[config.mk]
export PLATFORM = ihp-sg13g2
export DESIGN_NAME = toggle_decoder
export DESIGN_NICKNAME = d
export VERILOG_FILES = /design/src/rtl/toggle_pkg.sv /design/src/rtl/toggle_bit_decoder.sv /design/src/rtl/toggle_decoder.sv
export SDC_FILE = /design/constraint.sdc
export NUM_CORES = 1
export LEC_CHECK = 0
export BUFFER_PORTS_ARGS = -buffer_cell sg13g2_buf_4
export CAP_MARGIN = 20
export CORE_MARGIN = 20
export CORE_UTILIZATION = 48
export CTS_BUF_LIST = sg13g2_buf_4 sg13g2_buf_8
export DETAILED_ROUTE_END_ITERATION = 12
export PLACE_DENSITY = 0.7
export SETUP_SLACK_MARGIN = 0.2
export SLEW_MARGIN = 25
export SYNTH_ARGS = -nofsm -noshare
export SYNTH_HDL_FRONTEND = slang
export SYNTH_SLANG_ARGS = --single-unit
[constraint.sdc]
create_clock -name clk -period 2.45 [get_ports clk]
set_clock_uncertainty 0.15 [all_clocks]
set_input_delay 0.245 -clock clk [delete_from_list [all_inputs] [get_ports clk]]
set_output_delay 0.245 -clock clk [all_outputs]
set_load 0.01 [all_outputs]
[src/rtl/toggle_pkg.sv]
// Shared types and constants for the toggle (running-XOR) line decoder.
package toggle_pkg;

    localparam int unsigned WordWDefault = 12;

    typedef enum logic [0:0] {
        StCollect = 1'b0,
        StParity  = 1'b1
    } toggle_state_e;

    // Counter must also represent WORD_W itself while the parity slot is pending.
    function automatic int unsigned cnt_width(input int unsigned word_w);
        return $clog2(word_w + 1);
    endfunction

endpackage

[src/rtl/toggle_bit_decoder.sv]
// Per-bit stage: recovers each data bit as q XOR the previously sampled line level.
module toggle_bit_decoder (
    input  logic clk,
    input  logic rst_n,
    input  logic en,
    input  logic q,
    output logic dec_bit,
    output logic bit_out,
    output logic bit_valid
);

    logic prev_q_q, prev_q_d;
    logic bit_out_q, bit_out_d;
    logic bit_valid_q, bit_valid_d;

    assign dec_bit = q ^ prev_q_q;

    always_comb begin
        prev_q_d    = prev_q_q;
        bit_out_d   = bit_out_q;
        bit_valid_d = 1'b0;
        if (en) begin
            prev_q_d    = q;
            bit_out_d   = dec_bit;
            bit_valid_d = 1'b1;
        end
    end

    always_ff @(posedge clk) begin
        if (!rst_n) begin
            prev_q_q    <= 1'b0;
            bit_out_q   <= 1'b0;
            bit_valid_q <= 1'b0;
        end else begin
            prev_q_q    <= prev_q_d;
            bit_out_q   <= bit_out_d;
            bit_valid_q <= bit_valid_d;
        end
    end

    assign bit_out   = bit_out_q;
    assign bit_valid = bit_valid_q;

endmodule

[src/rtl/toggle_decoder.sv]
// Toggle-line receiver: assembles decoded bits LSB-first into words on a valid/ready port.
// Optional even-parity slot after each word when PARITY_CHECK_EN is defined.
module toggle_decoder
    import toggle_pkg::*;
#(
    parameter int unsigned WORD_W = WordWDefault
) (
    input  logic              clk,
    input  logic              rst_n,
    input  logic              en,
    input  logic              q,
    output logic              bit_out,
    output logic              bit_valid,
    output logic [WORD_W-1:0] out_word,
    output logic              out_valid,
    input  logic              out_ready,
    output logic              overrun,
    output logic              parity_err
);

    localparam int unsigned CntW = cnt_width(WORD_W);

    logic dec_bit;

    toggle_bit_decoder u_bit_decoder (
        .clk       (clk),
        .rst_n     (rst_n),
        .en        (en),
        .q         (q),
        .dec_bit   (dec_bit),
        .bit_out   (bit_out),
        .bit_valid (bit_valid)
    );

    toggle_state_e     state_q, state_d;
    logic [CntW-1:0]   bit_cnt_q, bit_cnt_d;
    logic [WORD_W-1:0] shift_q, shift_d;
    logic [WORD_W-1:0] out_word_q, out_word_d;
    logic              out_valid_q, out_valid_d;
    logic              overrun_q, overrun_d;
    logic              word_done;
`ifdef PARITY_CHECK_EN
    logic              parity_err_q, parity_err_d;
    logic              done_perr;
`endif

    always_comb begin
        state_d     = state_q;
        bit_cnt_d   = bit_cnt_q;
        shift_d     = shift_q;
        out_word_d  = out_word_q;
        out_valid_d = out_valid_q;
        overrun_d   = overrun_q;
        word_done   = 1'b0;
`ifdef PARITY_CHECK_EN
        parity_err_d = parity_err_q;
        done_perr    = 1'b0;
`endif
        if (en) begin
            unique case (state_q)
                StCollect: begin
                    for (int i = 0; i < int'(WORD_W); i++) begin
                        if (bit_cnt_q == CntW'(i)) begin
                            shift_d[i] = dec_bit;
                        end
                    end
                    if (bit_cnt_q == CntW'(WORD_W - 1)) begin
`ifdef PARITY_CHECK_EN
                        state_d   = StParity;
                        bit_cnt_d = CntW'(WORD_W);
`else
                        word_done = 1'b1;
                        bit_cnt_d = '0;
`endif
                    end else begin
                        bit_cnt_d = bit_cnt_q + CntW'(1);
                    end
                end
`ifdef PARITY_CHECK_EN
                StParity: begin
                    word_done = 1'b1;
                    done_perr = (^shift_q) ^ dec_bit;
                    bit_cnt_d = '0;
                    state_d   = StCollect;
                end
`endif
                default: state_d = StCollect;
            endcase
        end

        // A handshake on the same edge as a completed word frees the slot for it.
        if (word_done) begin
            if (!out_valid_q || out_ready) begin
                out_word_d  = shift_d;
                out_valid_d = 1'b1;
`ifdef PARITY_CHECK_EN
                parity_err_d = done_perr;
`endif
            end else begin
                overrun_d = 1'b1;
            end
        end else if (out_valid_q && out_ready) begin
            out_valid_d = 1'b0;
        end
    end

    always_ff @(posedge clk) begin
        if (!rst_n) begin
            state_q     <= StCollect;
            bit_cnt_q   <= '0;
            shift_q     <= '0;
            out_word_q  <= '0;
            out_valid_q <= 1'b0;
            overrun_q   <= 1'b0;
`ifdef PARITY_CHECK_EN
            parity_err_q <= 1'b0;
`endif
        end else begin
            state_q     <= state_d;
            bit_cnt_q   <= bit_cnt_d;
            shift_q     <= shift_d;
            out_word_q  <= out_word_d;
            out_valid_q <= out_valid_d;
            overrun_q   <= overrun_d;
`ifdef PARITY_CHECK_EN
            parity_err_q <= parity_err_d;
`endif
        end
    end

    assign out_word  = out_word_q;
    assign out_valid = out_valid_q;
    assign overrun   = overrun_q;
`ifdef PARITY_CHECK_EN
    assign parity_err = parity_err_q;
`else
    assign parity_err = 1'b0;
`endif

endmodule

## Yosys cells after proc, flatten, opt, wreduce, memory -nomap -nowiden

Index checks and enable logic that the tools add are counted.

- Register bits after elaboration: 33
- Input port bits: 5
- Output and inout port bits: 17
- Logic and storage cells: 51

- $add $sub $neg: 1
- Equal/unequal tests: 12
- Multiplexer cells: 20
- Bitwise logic cells: 2
- Reductions and logical operators: 8

Operators with widths:

| cell | count |
|---|---|
| $mux 1 | 18 |
| $eq 4x3->1 const B | 4 |
| $eq 4x4->1 const B | 4 |
| $mux 12 | 1 |
| $eq 4x2->1 const B | 2 |
| $reduce_and 2->1 | 3 |
| $add 4x1->4 const B | 1 |
| $eq 4x1->1 const B | 1 |
| $logic_not 4->1 | 1 |
| $mux 4 | 1 |
| $ne 2x1->1 const B | 1 |
| $reduce_bool 2->1 | 1 |
| $logic_and 1x1->1 | 1 |
| $logic_not 1->1 | 1 |
| $logic_or 1x1->1 | 1 |
| $not 1->1 | 1 |
| $xor 1x1->1 | 1 |

## Longest topological paths before layout

Gate-level depths: netlist of the first run.

- Word-level depth: 5
- Depth in mapped cells: 6

## Modules after synthesis

Synthesis of the first run repeated with hierarchy kept, for this count alone.

- Cell total of the unflattened synthesis: 132
- Area total of the unflattened synthesis: 2,728.9 sq um

Modules (own cells, without submodules):

| module | times used | cells each | area an instance (sq um) | seq. area each (sq um) |
|---|---|---|---|---|
| toggle_decoder | 1 | 121 | 2,500.2 | 1,420.7 |
| toggle_bit_decoder | 1 | 11 | 228.6 | 147.0 |

## Least setup slack after synthesis of the first run

No wires, ideal clock.

- Path kind: reg2reg
- Start: register bit_cnt_q[1]
- End: register out_word_q[4], in the netlist out_word[4]
- Arrival time: 0.816 ns
- Required time: 2.178 ns
- Slack: 1.362 ns
- Stages on the path, launching flop included: 6
- Period minus slack after synthesis: 1.088 ns
- Cells stage by stage: dfrbpq_1 > buf_8 > nand3_1 > buf_4 > nor3_2 > mux2_1

- Cells in the longest elaborated chain, start to end: 4
- Elaborated cells between the ends (all ways): 7
- Classes of those cells: 2 x eq/ne; 4 x mux; 1 x reduce/logical

RTL lines:

| what | RTL line | source |
|---|---|---|
| start: declaration | toggle_decoder.sv:36 | `logic [CntW-1:0] bit_cnt_q, bit_cnt_d;` |
| start signal: assignment | toggle_decoder.sv:120 | `bit_cnt_q <= bit_cnt_d;` |
| $eq 4x4->1 | toggle_decoder.sv:67 | `if (bit_cnt_q == CntW'(WORD_W - 1)) begin` |
| $mux 1 | toggle_decoder.sv:67 |  |
| $mux 1 | toggle_decoder.sv:59 | `if (en) begin` |
| $reduce_and 2->1 (no source line) | n/a |  |
| end signal: assignment | toggle_decoder.sv:122 | `out_word_q <= out_word_d;` |
| end: declaration | toggle_decoder.sv:38 | `logic [WORD_W-1:0] out_word_q, out_word_d;` |

Parallel ways exist; a longest one is shown, timed or not.
A chain may end at the register's enable or synchronous reset.

## Worst setup path in the final report of the first run

- Start: register bit_cnt_q[0]
- End: register out_word_q[6], in the netlist out_word[6]

Same word-level chain as after synthesis.

==> results of run 1 <==
worst max-delay path, cell delays in order, from the launching register on:
cell and delay [ps]:
dfrbpq_1 240, nand3_1 130, buf_1 160, or3_1 280
mux2_1 170
path summary, 6_finish.rpt:
path | startpoint | endpoint | slack (ps)
min | q | u_bit_decoder.prev_q_q | 60
max | bit_cnt_q[0] | out_word[6] | 1200
max reg2reg | bit_cnt_q[0] | out_word[6] | 1200
min reg2reg | u_bit_decoder.bit_out | u_bit_decoder.bit_out | 170
synthesized netlist by cell type:
cell	count
and2_1	22
nor3_1	5
nor4_1	3
a21oi_1	7
nand2b_1	4
tiehi	1
buf_1	7
buf_8	1
dfrbpq_1	32
nor3_2	1
a21o_1	1
nand2_1	6
tielo	1
nor2_1	10
or3_1	1
nor2b_1	1
inv_1	5
buf_4	2
mux2_1	23
nand3_1	1
or2_1	4
xor2_1	2
nand3b_1	1
final cells by class:
| type | count | area share, % |
|---|---|---|
| Inverter | 5 | 0.8112 |
| Timing Repair Buffer | 27 | 10.17 |
| Multi-Input combinational cell | 92 | 31.26 |
| Tie cell | 33 | 7.139 |
| Sequential cell | 32 | 46.73 |
| Clock buffer | 9 | 3.894 |
power groups by stage:
stage / combinational (mW) / clock [mW] / sequential, mW
floorplan: 0.0272 / 0 / 0.726
global placement: 0.0368 / 0 / 0.725
detailed placement: 0.0370 / 0 / 0.726
CTS: 0.0372 / 0.258 / 0.718
global route: 0.0425 / 0.279 / 0.718
finish: 0.0377 / 0.248 / 0.718
flip-flops by register name (all words and copies together), names as in the netlist:
register and count:
u_bit_decoder.prev_q_q 1, u_bit_decoder.bit_valid 1, out_valid 1, shift_q 11, overrun 1, bit_cnt_q 4, out_word 12, u_bit_decoder.bit_out 1
logic make-up (layout without fill, tap and decap cells):
logic type                after synthesis  after routing  synth area share [%]
AOI/OAI and AO/OA                       8              8                 2.760
xor gates and xnor gates                2              2                 1.051
buffers and inverters                  15             41                 4.731
DFF                                    32             32                 56.77
muxes                                  23             23                 15.11
other                                   2             33                0.5256
and+or+nand+nor                        59             59                 19.05
stage by stage:
stage | util, % | hold WS, ps | area [µm²] | setup slack (ps) | power [mW]
2_1_floorplan | - | 143.6 | 2987 | 1362 | 0.7528
3_3_place_gp | 59.57 | 150.3 | 3224 | 1142 | 0.7623
3_5_place_dp | 59.57 | 158.0 | 3224 | 1124 | 0.7627
4_1_cts | 61.98 | 49.22 | 3355 | 1203 | 1.013
5_1_grt | 61.98 | 61.79 | 3355 | 1116 | 1.039
6_report | 61.98 | 57.90 | 3355 | 1202 | 1.004
placed cells by master (no fill, tap or decap), types with 6 or more instances in the layout:
cell	n
mux2_1	23
nor2_1	10
buf_4	29
dfrbpq_1	32
and2_1	22
a21oi_1	7
buf_1	7
nand2_1	6
tiehi	32
per-layer routing:
metal / global-route usage (%) / wire [µm]
Metal5: 0 / 0
Metal4: 0 / 44
Metal3: 6.954 / 1696
Metal2: 11.49 / 2065
==> summary.md, run 1 <==
STA
• **final-report setup violation count** 0
• **Final Critical Period** 1248 ps
• **sum of negative setup slack** 0 ps
• **period utilization** 50.93%
• **number of pins exceeding their max-slew limit in the final report** 0
• **actual slew at the worst max-slew pin** 268.4 ps
• **Hold Vio Cnt, Final** 0
• **worst rel slew slack** 89.29%
• **max-fanout violation count** 0
• **max frequency** 0.8014 GHz
• **RSZ-0062 raised after global routing** false

Placement
• **final weighted congestion in routability-driven placement** 0.5010
• **post-DP HPWL** 2.987 mm
• **cell count after placement** 189
• **number of buffer cells added on primary ports** 20

Clocking
• **buffer cell driving the clock tree root** buf_4
• **CTS Sinks** 32
• **clock tree from TritonCTS** built
• **clock tree buffer depth** 2
• **H-tree depth reported by CTS** 3
• **quantity of gates resized following cts** 0
• **CTS buffer count** 9
• **post-CTS setup-driven buffer insertion count** 0
• **quantity of hold-fixing buffers added after cts** 0
• **clock network latency to the later pin of the worst-skew pair** 220 ps
• **clock transition time at the flip-flop clock pins of the worst setup and hold paths** 40 ps

Worst setup path
• **number of cells traversed by the worst register-to-register path** 4
• **category of the worst setup path launch point** flip-flop
• **required time at the endpoint of the critical path** 2400 ps
• **sort of element at the end of the critical path** flip-flop
• **critical path start-end classification** flip-flop to flip-flop
• **endpoint arrival time on the critical path** 1200 ps
• **CP Max Fanout** 8

Logic synthesis
• **total of warnings raised by yosys** 1
• **distinct cell type count after synthesis** 23
• **flip-flop and latch count after synthesis** 32
• **largest area contributor in the synthesized netlist** dfrbpq_1
• **post-synthesis sequential area ratio** 56.77%
• **syn avg cell area** 19.59 µm²
• **mapped cell area** 2762 µm²
• **ranking of synthesized cells by area** dfrbpq_1 57%, mux2_1 15%, and2_1 7.2%
• **share of the synthesized area in the top cell type** 56.77%
• **Post-Synthesis Cells** 141

Run status
• **status** finished clean

Floorplanning
• **initial core utilization** 51.02%
• **die outline area** 13420 µm²
• **Die Width** 115.9 µm
• **area of the core region** 5412 µm²
• **number of tapcells** 0
• **Cell Rows** 19
• **Die Ht** 115.9 µm
• **number of top-level pins** 22

GRT
• **via count of the first global-routing pass** 1100
• **overall routing resource usage** 4.467%
• **maximum number of pins on one net before global-route repair** 9
• **wire length of the first global-routing pass** 6.372 mm
• **GRT overflow** 0
• **initial antenna violation count** 0

Route
• **number of iterations in the first detailed-routing pass** 4
• **Detail Route Antenna Nets** 0
• **Via Count** 989
• **routed wirelength normalized by instance count** 19.22 µm
• **DRC violation total after the first TritonRoute iteration** 52
• **Final Routed Wirelength** 3.806 mm
• **average via count per standard cell** 4.995
• **DR DRC count** 0

Final layout
• **non-filler instance count after layout** 198
• **Reg area** 1568 µm²
• **multi-input combinational cell area** 1049 µm²
• **proportion of layout cells with a drive suffix above 1** 15.15%
• **relative area change from synthesis to final layout** 21.49%
• **Total Nets Final** 205
• **fillcell total** 269
• **total inserted antenna cells** 0

Flow run
• **max-cap viol count** 0

Power and ir drop
• **Worst IR Drop VDD** 1.220 mV
• **Sequential Power Share** 71.6%
• **part of the total power dissipated in combinational logic** 3.8%
• **net switching component of the power** 0.1399 mW
• **Pleak** 147.2 nW
• **internal power summed over all cells** 0.8637 mW
• **Sw Ratio** 13.94%
• **power density normalized to cell area** 299.2 nW/µm²
• **clock network power share** 24.7%

Worst hold path
• **worst hold path cell count** 3
• **Min-Delay Path Class** input port to flip-flop

(Power assumes the default switching activity.)
==> run 2: changes to the inputs <==
==> constraint.sdc (replaced) <==
create_clock -name clk -period 1.3 [get_ports clk]
set_clock_uncertainty 0.15 [all_clocks]
set_input_delay 0.13 -clock clk [delete_from_list [all_inputs] [get_ports clk]]
set_output_delay 0.13 -clock clk [all_outputs]
set_load 0.01 [all_outputs]
==> run 2 against run 1 <==
Compared with the run above:
- sequential share of layout area decreased by 2.0 points
- non-clock buffer count up 11
- combinational power increased by 130%
- critical endpoint is now out_word[0]
- worst hold slack worse by 38 ps
- cell count grew 5.6%
- highest routed layer unchanged
- maximum frequency increased by 17%
- register-to-register slack got worse by 970 ps
- global-route usage up 0.25 points
- routed wire length is 9.7% higher
- via count grew 6.3%
- design area is 4.8% higher
- die area unchanged
==> summary.md, run 2 (same netlist as run 1, synthesis figures left out) <==
Run status
• **status** finished clean

Clocking
• **clock network latency to the later pin of the worst-skew pair** 210 ps
• **CTS buffer count** 9
• **buffer cell driving the clock tree root** buf_4
• **CTS Sinks** 32
• **H-tree depth reported by CTS** 3
• **clock tree from TritonCTS** built
• **clock transition time at the flip-flop clock pins of the worst setup and hold paths** 40 ps
• **clock tree buffer depth** 2

Flow run
• **max-cap viol count** 0

Worst setup path
• **register-to-register setup slack** 230 ps
• **category of the worst setup path launch point** flip-flop
• **sort of element at the end of the critical path** flip-flop
• **number of cells traversed by the worst register-to-register path** 5
• **CP Max Fanout** 5
• **launch instance of the worst register-to-register path** bit_cnt_q[0]
• **Worst path slowest cell** dfrbpq_2
• **chain of cells forming the critical path** nand3_1 > buf_2 > nor3_2 > buf_8 > mux2_1
• **endpoint arrival time on the critical path** 1010 ps
• **number of buffers and inverters on the critical path** 2
• **delay of the slowest cell on the worst path** 200 ps
• **critical path start-end classification** flip-flop to flip-flop
• **required time at the endpoint of the critical path** 1250 ps
• **worst reg2reg endpoint** out_word[0]
• **family with the most delay on the worst path** simple AND/OR/NAND/NOR gates

Final layout
• **proportion of layout cells with a drive suffix above 1** 19.14%
• **most common cell after layout, fill and taps aside** tiehi
• **most used cells in the layout excluding fill and tap cells** 32 x tiehi, 30 x dfrbpq_1, 29 x buf_4
• **max reg flops** 12
• **Total Nets Final** 216
• **relative area change from synthesis to final layout** 27.33%
• **total inserted antenna cells** 0
• **share of the core filled with cells** 64.97%

Route
• **Detail Route Antenna Nets** 0
• **DR DRC count** 0
• **average via count per standard cell** 5.029
• **DRC violation total after the first TritonRoute iteration** 58
• **post-route Metal2 wirelength** 2.422 mm
• **Metal3 routed WL** 1.709 mm
• **routed wirelength normalized by instance count** 19.98 µm
• **total Metal4 wirelength after detailed routing** 44 µm
• **number of iterations in the first detailed-routing pass** 4
• **Via Count** 1051
• **Final Routed Wirelength** 4.176 mm

Worst hold path
• **Min-Delay Path Class** input port to flip-flop
• **hold-critical path endpoint** u_bit_decoder.bit_out
• **worst hold path cell count** 4
• **hold path startpoint** q

Power and ir drop
• **Pleak** 137.3 nW
• **Worst IR Drop VDD** 4.417 mV
• **power density normalized to cell area** 542.4 nW/µm²

GRT
• **initial antenna violation count** 0
• **overall routing resource usage** 4.715%
• **via count of the first global-routing pass** 1070
• **wire length of the first global-routing pass** 6.789 mm
• **maximum number of pins on one net before global-route repair** 9
• **GRT overflow** 0

STA
• **max-fanout violation count** 0
• **final-report setup violation count** 0
• **worst rel slew slack** 93.24%
• **Hold Vio Cnt, Final** 0
• **actual slew at the worst max-slew pin** 169.4 ps
• **period utilization** 81.93%
• **Final Critical Period** 1065 ps
• **max frequency** 0.9389 GHz
• **sum of negative setup slack** 0 ps
• **RSZ-0062 raised after global routing** false
• **number of pins exceeding their max-slew limit in the final report** 0

Floorplanning
• **Die Width** 115.9 µm
• **Die Ht** 115.9 µm
• **number of top-level pins** 22
• **die outline area** 13420 µm²
• **number of tapcells** 0
• **Cell Rows** 19
• **initial core utilization** 51.02%
• **area of the core region** 5412 µm²

Placement
• **final weighted congestion in routability-driven placement** 0.5006
• **post-DP HPWL** 3.106 mm
• **number of buffer cells added on primary ports** 20

-- run 2: changes by cell type in the layout (fill, tap and decap cells not counted), sizes merged --
cell         delta
buf             +6
dlygate4sd3     +5
-- run 2: worst max path at each step --
| stage | startpoint | endpoint | slack, ps | depth (start not counted) |
|---|---|---|---|---|
| floorplan | bit_cnt_q[1] | out_word[4] | 210 | 5 |
| global placement | bit_cnt_q[2] | out_word[6] | 210 | 3 |
| detailed placement | bit_cnt_q[0] | out_word[0] | 170 | 3 |
| CTS | bit_cnt_q[0] | shift_q[7] | 210 | 4 |
| global route | bit_cnt_q[2] | shift_q[9] | 200 | 4 |
| finish | bit_cnt_q[0] | out_word[0] | 230 | 5 |
-- run 2: per-layer routing --
metal | track usage [%] | part of all wire, %
Metal2 | 12.33 | 58
Metal4 | 0 | 1.1
Metal5 | 0 | 0
Metal3 | 7.190 | 41
-- run 2: through the flow --
step | area [µm²] | worst slack [ps] | hold WS, ps | power [mW] | instances
2_1_floorplan | 2987 | 212.2 | 85.76 | 1.419 | 172
3_3_place_gp | 3231 | 206.5 | 148.1 | 1.437 | 190
3_5_place_dp | 3231 | 171.0 | 159.4 | 1.439 | 190
4_1_cts | 3476 | 208.7 | 0.4973 | 1.911 | 207
5_1_grt | 3516 | 200.1 | 21.60 | 1.971 | 209
6_report | 3516 | 234.9 | 19.64 | 1.907 | 209
-- run 2: final cells by class --
class                   count  area [µm²]
fillers                   276        1896
repair buffers             38       489.9
multi-input cells          92        1058
flip-flops and latches     32        1571
inverters                   5       27.22
tie cells                  33       239.5
clock buffers               9       130.6
-- run 2: power by group --
| part | switching [mW] | internal (mW) |
|---|---|---|
| Sequential | 0.00476 | 1.35 |
| Clock | 0.215 | 0.252 |
| Combinational | 0.0474 | 0.0379 |
| Total | 0.267 | 1.64 |
-- run 2: timing repair --
item,4_1_cts,5_1_grt
setup buffers,4,1
cloned,0,0
endpoints found under the hold margin,3,1
hold buffers,4,1
setup endpoints to repair,16,23
pin swaps,3,2
resized for setup,2,7
-- run 2: worst register-to-register path, stage delays in order (launching register included) --
cell and delay (ps):
dfrbpq_2 200, nand3_1 130, buf_2 120, nor3_2 90, buf_8 110, mux2_1 160
